$ cat src/rtl/ro_freq_meter.sv
`default_nettype none
// ============================================================================
//  Module   : ro_freq_meter
//  Brief    : Ring-oscillator frequency meter. Synchronizes NUM_CH async probe
//             taps, settles on the selected channel, counts rising edges over a
//             programmable window and presents the result with a valid/ready
//             handshake. Supports back-to-back continuous measurements.
//  Options  : RO_FREQ_METER_OVF_SAT_EN - saturate the edge counter and report
//             overflow on ovf_o (default build wraps and ties ovf_o low).
//  Revision : 1.0 - initial release
// ============================================================================
module ro_freq_meter #(
    parameter int NUM_CH      = 4,
    parameter int SYNC_STAGES = 2,
    parameter int WIN_W       = 16,
    parameter int CNT_W       = 20
) (
    input  logic                      clk_i,
    input  logic                      reset_i,
    input  logic [NUM_CH-1:0]         probe_i,
    input  logic [$clog2(NUM_CH)-1:0] ch_sel_i,
    input  logic [WIN_W-1:0]          win_len_i,
    input  logic                      start_i,
    input  logic                      continuous_i,
    input  logic                      stop_i,
    output logic                      busy_o,
    output logic                      valid_o,
    input  logic                      ready_i,
    output logic [CNT_W-1:0]          count_o,
    output logic [$clog2(NUM_CH)-1:0] ch_o,
    output logic                      ovf_o
);

    localparam int                SEL_W       = $clog2(NUM_CH);
    localparam int                SET_W       = $clog2(SYNC_STAGES + 2);
    localparam logic [SET_W-1:0]  SETTLE_LAST = SET_W'(SYNC_STAGES);
    localparam logic [SEL_W:0]    NUM_CH_EXT  = (SEL_W + 1)'(NUM_CH);

    typedef enum logic [1:0] {
        IDLE   = 2'd0,
        SETTLE = 2'd1,
        COUNT  = 2'd2,
        HOLD   = 2'd3
    } state_t;

    state_t              state;
    state_t              state_nxt;

    logic [NUM_CH-1:0]   rise;
    logic [SEL_W-1:0]    ch_q;
    logic [WIN_W-1:0]    win_q;
    logic [WIN_W-1:0]    rem_q;
    logic [SET_W-1:0]    settle_cnt;
    logic [CNT_W-1:0]    cnt_q;
    logic                cont_q;
    logic                cont_eff;
    logic                ch_ok;
    logic                rise_sel;
    logic                enter_count;

    // Per-channel synchronizer chain plus one delay flop for edge detection
    genvar g;
    generate
        for (g = 0; g < NUM_CH; g++) begin : g_sync
            logic [SYNC_STAGES-1:0] chain;
            logic                   prev;

            // Shift the async tap through the synchronizer, keep last value
            always_ff @(posedge clk_i) begin
                if (reset_i) begin
                    chain <= '0;
                    prev  <= 1'b0;
                end else begin
                    chain <= {chain[SYNC_STAGES-2:0], probe_i[g]};
                    prev  <= chain[SYNC_STAGES-1];
                end
            end

            assign rise[g] = chain[SYNC_STAGES-1] & ~prev;
        end
    endgenerate

    // Out-of-range channel requests fall back to channel 0
    assign ch_ok       = ({1'b0, ch_sel_i} < NUM_CH_EXT);
    assign rise_sel    = rise[ch_q];
    // A stop in the same cycle as the HOLD handshake already ends the run
    assign cont_eff    = cont_q & ~stop_i;
    assign enter_count = (state_nxt == COUNT) && (state != COUNT);

    // State register
    always_ff @(posedge clk_i) begin
        if (reset_i) begin
            state <= IDLE;
        end else begin
            state <= state_nxt;
        end
    end

    // Next-state and status outputs
    always_comb begin
        state_nxt = state;
        busy_o    = 1'b1;
        valid_o   = 1'b0;
        case (state)
            IDLE: begin
                busy_o = 1'b0;
                if (start_i) begin
                    state_nxt = SETTLE;
                end
            end
            SETTLE: begin
                // SYNC_STAGES+1 cycles flushes the previous channel's edges
                if (settle_cnt == SETTLE_LAST) begin
                    state_nxt = COUNT;
                end
            end
            COUNT: begin
                if (rem_q == '0) begin
                    state_nxt = HOLD;
                end
            end
            HOLD: begin
                valid_o = 1'b1;
                if (ready_i) begin
                    state_nxt = cont_eff ? COUNT : IDLE;
                end
            end
            default: begin
                state_nxt = IDLE;
            end
        endcase
    end

`ifdef RO_FREQ_METER_OVF_SAT_EN
    localparam logic [CNT_W-1:0] CNT_MAX = '1;
    logic ovf_q;

    // Capture request, run settle/window counters, saturating edge counter
    always_ff @(posedge clk_i) begin
        if (reset_i) begin
            ch_q       <= '0;
            win_q      <= '0;
            rem_q      <= '0;
            settle_cnt <= '0;
            cnt_q      <= '0;
            cont_q     <= 1'b0;
            ovf_q      <= 1'b0;
        end else begin
            if ((state == IDLE) && start_i) begin
                ch_q       <= ch_ok ? ch_sel_i : '0;
                win_q      <= (win_len_i == '0) ? WIN_W'(1) : win_len_i;
                cont_q     <= continuous_i;
                settle_cnt <= '0;
            end else begin
                if (stop_i && (state != IDLE)) begin
                    cont_q <= 1'b0;
                end
                if (state == SETTLE) begin
                    settle_cnt <= settle_cnt + 1'b1;
                end
            end
            if (enter_count) begin
                cnt_q <= '0;
                ovf_q <= 1'b0;
                rem_q <= win_q - 1'b1;
            end else if (state == COUNT) begin
                rem_q <= rem_q - 1'b1;
                if (rise_sel) begin
                    if (cnt_q == CNT_MAX) begin
                        ovf_q <= 1'b1;
                    end else begin
                        cnt_q <= cnt_q + 1'b1;
                    end
                end
            end
        end
    end

    assign ovf_o = ovf_q & valid_o;
`else
    // Capture request, run settle/window counters, wrapping edge counter
    always_ff @(posedge clk_i) begin
        if (reset_i) begin
            ch_q       <= '0;
            win_q      <= '0;
            rem_q      <= '0;
            settle_cnt <= '0;
            cnt_q      <= '0;
            cont_q     <= 1'b0;
        end else begin
            if ((state == IDLE) && start_i) begin
                ch_q       <= ch_ok ? ch_sel_i : '0;
                win_q      <= (win_len_i == '0) ? WIN_W'(1) : win_len_i;
                cont_q     <= continuous_i;
                settle_cnt <= '0;
            end else begin
                if (stop_i && (state != IDLE)) begin
                    cont_q <= 1'b0;
                end
                if (state == SETTLE) begin
                    settle_cnt <= settle_cnt + 1'b1;
                end
            end
            if (enter_count) begin
                cnt_q <= '0;
                rem_q <= win_q - 1'b1;
            end else if (state == COUNT) begin
                rem_q <= rem_q - 1'b1;
                if (rise_sel) begin
                    cnt_q <= cnt_q + 1'b1;
                end
            end
        end
    end

    assign ovf_o = 1'b0;
`endif

    assign count_o = cnt_q;
    assign ch_o    = ch_q;

endmodule
`default_nettype wire

$ cat config.mk
export PLATFORM = ihp-sg13g2
export DESIGN_NAME = ro_freq_meter
export DESIGN_NICKNAME = d
export VERILOG_FILES = /design/src/rtl/ro_freq_meter.sv
export SDC_FILE = /design/constraint.sdc
export NUM_CORES = 1
export LEC_CHECK = 0
export ABC_AREA = 1
export BUFFER_PORTS_ARGS = -buffer_cell sg13g2_buf_2
export CAP_MARGIN = 5
export CORE_MARGIN = 22
export CORE_UTILIZATION = 51
export CTS_BUF_LIST = sg13g2_buf_8
export CTS_CLUSTER_SIZE = 8
export DETAILED_ROUTE_END_ITERATION = 7
export PLACE_DENSITY_LB_ADDON = 0.08
export SLEW_MARGIN = 30
export SYNTH_ARGS = -nofsm -noshare
export SYNTH_HDL_FRONTEND = slang
export SYNTH_SLANG_ARGS = --single-unit
$ cat constraint.sdc
create_clock -name clk_i -period 3.9 [get_ports clk_i]
set_input_delay 0.39 -clock clk_i [delete_from_list [all_inputs] [get_ports clk_i]]
set_output_delay 0.39 -clock clk_i [all_outputs]
set_load 0.05 [all_outputs]
Yosys cells after proc, flatten, opt, wreduce, memory -nomap -nowiden
Index checks and enable logic that the tools add are counted.

$mul: 0. Add/subtract/negate cells: 4. Magnitude comparators: 1. Divide/modulo/power cells: 0. Bitwise operators: 10. Shift-type cells: 0. Reduce and logical (&&, ||, !) cells: 12. Mux-type cells: 15. Equal/unequal tests: 6.

Operators by type and width (count): two-way mux 16 bit (3); zero test 16 bit (2); subtractor 16 x 1 -> 16 bit, second input constant (2); adder 20 x 1 -> 20 bit, second input constant (1); two-way mux 2 bit (5); equality test 2 bit, second input constant (4); one-hot mux 2 bit (4 select lines) (1); nonzero test 2 bit (3); bitwise AND 1 bit (5); two-way mux 1 bit (5); NOT 1 bit (5); OR reduction 2 bit (2); logical AND 1 bit (3); less-than comparator 2 x 3 -> 1 bit, second input constant (1); adder 2 x 1 -> 2 bit, second input constant (1); binary-select mux 1 bit (select 2 bit) (1); equality test 2 x 1 -> 1 bit, second input constant (1); zero test 2 bit (1); != test 2 bit, second input constant (1); AND reduction 2 bit (1).

Memories: 0. Input bits: 28. Latch bits: 0. Bits in registers: 71. Bits in read-only memories: 0. Bits in writable memories: 0. Word-level logic and storage cells: 63.

Depth between registers and ports, before layout
Gate-level depths: netlist of run 1.

Depth after elaboration: 8. Mapped depth: 19. Depth with buffers taken out: 19.

Least setup slack after synthesis of run 1
OpenSTA, ideal clock, no wires.

Path kind: reg2reg. Start: register ch_q[0] (netlist: ch_o[0]). End: register cnt_q[17] (netlist: count_o[17]). Path slack: 1.645 ns. Library setup time: 0.130 ns. Stages on the path, launching flop included: 17. Path buffers: 0. Data arrival time: 2.125 ns. Cells stage by stage: dfrbpq_1 > nand3b_1 > nand3_1 > nand3_1 > nor3_2 > nand2_1 > nor4_1 > nand2_2 > nor4_2 > nand2_1 > nor3_1 > nand2_2 > nor3_2 > nand2_1 > inv_2 > nor2_1 > nor3_1.

Cells in the longest elaborated chain, start to end: 3.

Ends and longest elaborated chain: start: declaration (RTL line 50) `logic [SEL_W-1:0] ch_q;`; start signal: assignment (RTL line 192) `ch_q <= ch_ok ? ch_sel_i : '0;`; binary-select mux 1 bit (select 2 bit) (RTL line 85) `assign rise_sel = rise[ch_q];`; two-way mux 1 bit (not written as such) (RTL line 85); AND reduction 2 bit (no source line); end signal: assignment (RTL line 210) `cnt_q <= cnt_q + 1'b1;`; end: declaration (RTL line 54) `logic [CNT_W-1:0] cnt_q;`.

No other way between the ends. The select of a mux whose other input is x is not followed. A chain may end at the register's enable or synchronous reset.

Worst setup path after layout of run 1
Start: register state[0]. End: register rem_q[15].

Cells in the longest elaborated chain, start to end: 5. Elaborated cells on any way between the ends: 14. Classes of those cells: eq/ne: 5; mux: 6; reduce/logical: 3.

Ends and longest elaborated chain: start: declaration (RTL line 46) `state_t state;`; start signal: assignment (RTL line 95) `state <= state_nxt;`; equality test 2 bit, or another cell as far along (RTL line 104) `case (state)`; one-hot mux 2 bit (4 select lines) (RTL line 104); equality test 2 bit (RTL line 88) `assign enter_count = (state_nxt == COUNT) && (state != COUNT);`; logical AND 1 bit (RTL line 88); two-way mux 16 bit or nonzero test 2 bit (tied branches); end signal: assignment (RTL line 206) `rem_q <= win_q - 1'b1;`; end signal: assignment (RTL line 208) `rem_q <= rem_q - 1'b1;`; end: declaration (RTL line 52) `logic [WIN_W-1:0] rem_q;`.

Parallel ways exist; a longest one is shown, timed or not.

==> impl_results.md, run 1 <==
- Finished Layout Cells: 579
- Final core utilization: 0.6447
- CTS tree: built
- Final nets: 600
- Area growth syn-to-layout: 21.64%
- DIE HEIGHT: 157.6 µm
- Core area: 0.01242 mm²
- Worst-margin pin slew: 0.3189 ns
- Max-fanout violation count: 1
- Final GP Congestion: 0.5333
- Initial Util: 0.5300
- CP max stage cell: nand4_1
- Routed Metal2 length: 5734 µm
- Crit share post-route: 0.6606
- Final min period: 2.576 ns
- Status: finished with violations
- Pre-CTS setup slack: 1.164 ns
- Commonest non-fill, non-tap cells in the layout: dfrbpq_1, tiehi, inv_1
- Gr usage total: 0.06312
- Root Buffer: buf_8
- CP startpoint: state[0]$_SDFF_PP0_
- Power per Cell Area: 204.6 mW/mm²
- Mapped Area: 0.006581 mm²
- Antenna Cells: 0
- Iter 0 DRT Violations: 84
- 1st-pass router iterations: 4
- Antenna violations before repair: 0
- H-tree levels: 4
- CTS Buf Count: 17
- Critical path class: reg -> reg
- Placed Instance Area: 0.007555 mm²
- Synth area leader: dfrbpq_1
- Max Cap Viol: 0
- Hold_sp: g_sync[2].chain[0]$_SDFF_PP0_
- ANT nets after route: 0
- Hold Path Class: reg -> reg
- Clock buffer depth: 2
- Number of distinct library cells after synthesis: 33
- RSZ-0062 raised after global routing: false
- Hold-fix buffers, CTS: 0
- Later-pin clock latency in the skew report: 0.22 ns
- Filler cells: 663
- First-pass GRT wire length: 17,550 µm
- Worst path required time: 4.01 ns
- Crit path launch type: register
- DRC: 0
- Routed len/inst: 19.01 µm
- Ports: 53
- Multi-input gate area: 0.002586 mm²
- Worst vdd ir: 0.004801 V
- Ratio of cells with drive above 1 in the final layout: 0.1710
- Final Hold Fails: 0
- Gr ovfl total: 0
- Final wirelength: 11,010 µm
- Hpwl dp: 8807 µm
- Placed cells: 553
- WL Metal3: 5058 µm
- Die span in x: 157.6 µm
- Synth top area cells: dfrbpq_1, a21oi_1, nor2_1, o21ai_1, inv_1
- Tot Pwr: 1.638 mW
- CP endpoint kind: register
- Clock-pin slew on the worst setup and hold paths: 0.03 ns
- WHS: 0.2557 ns
- Leakage: 310.9 nW
- Worst Slack Setup Final: 1.324 ns
- Count of buffers from port buffering: 51
- Wire length on Metal4: 216 µm
- Floorplan row count: 29
- Slew HR: 0.8728
- Max frequency: 0.3881 GHz
- Final instance area: 0.008005 mm²
- Seq/Total Area, Yosys: 0.5285
- Critical path arrival: 2.69 ns
- Worst Skew: 0.002511 ns
- Yosys top cell area share: 0.5285
- Vias in the first global route: 3,060
- Post-CTS Setup Inserts: 0
- Tap cells: 0
- Max incr delay on CP: 0.29 ns
- Yosys reg bits: 71
- Largest net degree at the start of global routing: 17
- Max FO, Critical Path: 8
- Synth warn: 1
- Synth Instances: 426
- CP cell instances: nand2_2, nor2_1, nor2_1, nand2_2, nand4_1, buf_1, buf_1, o21ai_1, nand4_1, nor3_2, nand4_1, nor3_2, nand2_2, nand2b_2, nor2b_1, nor2b_1
- Synth Area per Inst: 15.45 µm²
- Vias: 3,014
- Register area: 0.003478 mm²
- Failing checks: fanout limit
- Number of gates resized after cts: 0
- Max Slew Vio Count: 0
- Clock sinks: 71
- Via density: 5.206
- Sum Neg Setup Slack: 0 ns
- Worst R2R Start: state[0]$_SDFF_PP0_
- Setup-failing EPs final: 0
- Die Area: 0.02484 mm²
-- layer usage --
layer	up-vias	global-route usage	share of wire
Metal2	1304	0.1557	0.52
Metal5	-	0	0
Metal3	29	0.1029	0.46
Metal1	1681	-	-
Metal4	0	0	0.020
-- sequential cells by signal (all words and copies together), names as in the netlist --
signal	count
ch_o	2
cont_q	1
count_o	20
g_sync.chain	8
g_sync.prev	4
rem_q	16
settle_cnt	2
state	2
win_q	16
-- cell families (layout without fill, tap and decap cells) --
group           after synthesis  count (layout)  synth area share
buf+inv                      76             159           0.07637
compound gates               92              92            0.1310
simple gates                175             175            0.2399
flops                        71              71            0.5285
xor+xnor                     10              10           0.02206
other cells                   2              72          0.002206
-- report_power, final --
group	switching [mW]	total, mW	internal (mW)
registers	0.00723	1.02	1.02
clock network	0.200	0.523	0.323
logic	0.0593	0.0910	0.0317
-- synth_stat cells, drive strengths merged --
library cell / n
a22oi: 1
nand4: 6
a21oi: 47
xnor2: 4
tielo: 1
xor2: 6
a21o: 1
a221oi: 3
o21ai: 40
nor2b: 15
nand2b: 4
and3: 2
nand3b: 4
and2: 1
nand3: 14
nor2: 58
nand2: 37
nor3: 28
tiehi: 1
buf: 17
inv: 59
nor4: 6
dfrbpq: 71
-- worst max-delay path, delay by kind of cell (launching register included) --
kind            cells  cell delay [ns]
simple gates       13             1.73
buf+inv             2             0.37
flops               1             0.25
compound gates      1             0.13
-- area by class of cell --
| class | count | area share |
|---|---|---|
| inverters | 59 | 0.04238 |
| tie cells | 72 | 0.06528 |
| repair buffers | 74 | 0.07865 |
| clock buffers | 17 | 0.05009 |
| clock inverters | 9 | 0.006120 |
| flip-flops and latches | 71 | 0.4345 |
| multi-input cells | 277 | 0.3230 |
-- path summary, 6_finish.rpt --
check | endpoint | slack (ns) | cells past startpoint
min reg2reg | g_sync[2].chain[1]$_SDFF_PP0_ | 0.26 | 1
max reg2reg | rem_q[15]$_SDFFE_PP0P_ | 1.32 | 16
max | rem_q[15]$_SDFFE_PP0P_ | 1.32 | 16
min | g_sync[2].chain[1]$_SDFF_PP0_ | 0.26 | 1
Power figures use the tool's default switching activity.
==> run 2, diff against run 1 <==
==> constraint.sdc (replaced) <==
create_clock -name clk_i -period 2.3 [get_ports clk_i]
set_input_delay 0.23 -clock clk_i [delete_from_list [all_inputs] [get_ports clk_i]]
set_output_delay 0.23 -clock clk_i [all_outputs]
set_load 0.05 [all_outputs]
==> run 2 against run 1 <==
- the run still ends with fanout limit unresolved
- non-clock buffer count up 21
- core utilization rose by 2.1 points
- flip-flop and latch count is the same
- via count is 3.8% higher
- critical path type unchanged
- global-route usage rose by 0.25 points
- clock power up 71%
- cell count rose by 3.6%
- cell area rose by 3.2%
- sequential share of layout area is 1.3 points lower
- total power rose by 71%
==> impl_results.md, run 2 (same netlist as run 1, synthesis figures left out) <==
- First-pass GRT wire length: 18,270 µm (+4.1%)
- Setup-failing EPs final: 0 (unchanged)
- CP cell instances: buf_1, a21oi_1, nor2_1, nand2_2, nand4_1, buf_2, nand2_1, o21ai_1, nor3_2, nand4_1, nor3_2, nand4_1, nor3_2, nand2_2, nand2b_2, nor2b_2, nor2b_1
- Worst-margin pin slew: 0.2156 ns (-0.1033 ns)
- H-tree levels: 4 (unchanged)
- Core area: 0.01242 mm² (unchanged)
- WHS: 0.1526 ns (-0.1030 ns)
- Clock buffer depth: 2 (unchanged)
- Vias in the first global route: 3,134 (+2.4%)
- CTS Buf Count: 17 (unchanged)
- Hpwl dp: 8884 µm (+0.88%)
- Final instance area: 0.008261 mm² (+3.2%)
- Hold Path Class: in -> reg
- Final nets: 621 (+3.5%)
- Leakage: 294.6 nW (-5.2%)
- WL Metal3: 5219 µm (+3.2%)
- Placed cells: 560 (+1.3%)
- 1st-pass router iterations: 4 (unchanged)
- CTS tree: built
- R2r endpoint: rem_q[15]$_SDFFE_PP0P_
- Switching Power: 461.1 µW (+73%)
- Ports: 53 (unchanged)
- Failing checks: fanout limit
- Multi-input gate area: 0.002654 mm² (+2.7%)
- Crit share post-route: 0.9508 (+0.2902)
- Hold-fix buffers, CTS: 0 (unchanged)
- Antenna violations before repair: 0 (unchanged)
- Count of buffers from port buffering: 51 (unchanged)
- Filler cells: 664 (+0.15%)
- Ratio of cells with drive above 1 in the final layout: 0.2033 (+0.03235)
- CP Capture Point: rem_q[15]$_SDFFE_PP0P_
- CP max stage cell: dfrbpq_2
- Max frequency: 0.4573 GHz (+18%)
- Via density: 5.213 (+0.15%)
- Later-pin clock latency in the skew report: 0.23 ns (about the same)
- Largest register FFs: 20 (unchanged)
- Top sig layer: Metal4
- Commonest non-fill, non-tap cells in the layout: tiehi, dfrbpq_1, inv_1
- Routed len/inst: 19.40 µm (+2.0%)
- Clock sinks: 71 (unchanged)
- DRC: 0 (unchanged)
- Clock-pin slew on the worst setup and hold paths: 0.03 ns (about the same)
- Iter 0 DRT Violations: 116 (+38%)
- Gate power share: 0.059 (+0.003)
- Tap cells: 0 (unchanged)
- Floorplan row count: 29 (unchanged)
- RSZ-0062 raised after global routing: true
- Max incr delay on CP: 0.21 ns (-0.08 ns)
- Cell family with most CP delay: simple AND/OR/NAND/NOR gates
- Gr usage total: 0.06566 (+0.002538)
- Die span in x: 157.6 µm (unchanged)
- Status: finished with violations
- Max Slew Vio Count: 0 (unchanged)
- Vias: 3,128 (+3.8%)
- Seq pwr share: 0.622 (-0.003)
- CP Depth: 17 (+1)
- Register area: 0.003484 mm² (+0.16%)
- Slew HR: 0.9140 (+0.04122)
- Critical path arrival: 2.30 ns (-0.39 ns)
- Final Hold Fails: 0 (unchanged)
- Max-fanout violation count: 1 (unchanged)
- Crit path launch type: register
- CP endpoint kind: register
- CP startpoint: state[0]$_SDFF_PP0_
- Area growth syn-to-layout: 25.53%
- Critical path class: reg -> reg
- Gr ovfl total: 0 (unchanged)
- DIE HEIGHT: 157.6 µm (unchanged)
- Buffers & Inverters on Critical Path: 2 (unchanged)
- Antenna Cells: 0 (unchanged)
- Reg2Reg Setup Slack: 0.11 ns (-1.21 ns)
- Wire length on Metal4: 216 µm (unchanged)
- Worst path required time: 2.41 ns (-1.60 ns)
- Max Cap Viol: 0 (unchanged)
- Largest net degree at the start of global routing: 17 (unchanged)
- Worst Slack Setup Final: 0.1132 ns (-1.210 ns)
- Clock power frac: 0.319 (about the same)
- Final wirelength: 11,640 µm (+5.7%)
- Sw frac: 0.1650 (+0.002452)
- Max FO, Critical Path: 8 (unchanged)
- Cell depth of the worst flop-to-flop path: 17 (+1)
- Finished Layout Cells: 600 (+3.6%)
- Worst R2R Start: state[0]$_SDFF_PP0_
- Final GP Congestion: 0.5347 (+0.26%)
- Most common cell after layout, fill and taps aside: tiehi
- Root Buffer: buf_8
- Worst Skew: 0.004786 ns (+0.002275 ns)
- Worst vdd ir: 0.004851 V (+1.0%)
- Routed Metal2 length: 6202 µm (+8.2%)
- Initial Util: 0.5300 (unchanged)
- Placed Instance Area: 0.007611 mm² (+0.74%)
- Die Area: 0.02484 mm² (unchanged)
- Final min period: 2.187 ns (-0.3896 ns)
- Pre-CTS setup slack: 0.04584 ns (-1.118 ns)
- Int Power: 2.332 mW (+70%)
- Power per Cell Area: 338.2 mW/mm² (+65%)
- ANT nets after route: 0 (unchanged)
==> run 2: repair_timing <==
item	CTS	global route
resized for setup	0	23
setup buffers	0	14
endpoints found under the setup margin	0	9
==> run 2: per-layer routing <==
metal   up-vias  GRT usage
Metal1     1720          -
Metal2     1342     0.1620
Metal4        0          0
Metal5        -          0
Metal3       66     0.1071
==> run 2: power by group through the flow <==
stage / registers (mW) / logic (mW) / clock network (mW)
after floorplan: 1.75 / 0.107 / 0
after global placement: 1.75 / 0.153 / 0
after detailed placement: 1.75 / 0.156 / 0
after CTS: 1.74 / 0.156 / 0.915
after global routing: 1.74 / 0.186 / 0.960
final: 1.74 / 0.164 / 0.893
==> run 2: metrics by stage <==
step	util	power, mW	TNS (ns)
2_1_floorplan	-	1.858	0
3_3_place_gp	0.6129	1.903	0
3_5_place_dp	0.6129	1.907	0
4_1_cts	0.6492	2.807	0
5_1_grt	0.6653	2.885	-0.2018
6_report	0.6653	2.794	0
==> run 2: worst register-to-register path, delay by kind of cell, from the launching register on <==
| family | cells | stage delay (ns) |
|---|---|---|
| flops | 1 | 0.21 |
| buf+inv | 2 | 0.26 |
| compound gates | 2 | 0.16 |
| simple gates | 13 | 1.45 |
==> run 2: cell type report <==
cell class / instances / share of cell area
Clock inverter: 9 / 0.005930
Inverter: 59 / 0.04129
Clock buffer: 17 / 0.04854
Multi-Input combinational cell: 277 / 0.3213
Tie cell: 72 / 0.06326
Timing Repair Buffer: 95 / 0.09796
Sequential cell: 71 / 0.4217
==> run 2: how the worst min path moves through the flow <==
stage	start	cells past startpoint	slack, ns	to
5_1_grt	probe_i[3]	2	0.13	g_sync[3].chain[0]$_SDFF_PP0_
4_1_cts	probe_i[1]	2	0.14	g_sync[1].chain[0]$_SDFF_PP0_
3_5_place_dp	g_sync[0].chain[0]$_SDFF_PP0_	1	0.25	g_sync[0].chain[1]$_SDFF_PP0_
3_3_place_gp	g_sync[1].chain[0]$_SDFF_PP0_	1	0.25	g_sync[1].chain[1]$_SDFF_PP0_
2_1_floorplan	g_sync[0].chain[0]$_SDFF_PP0_	1	0.25	g_sync[0].chain[1]$_SDFF_PP0_
6_report	probe_i[1]	2	0.15	g_sync[1].chain[0]$_SDFF_PP0_
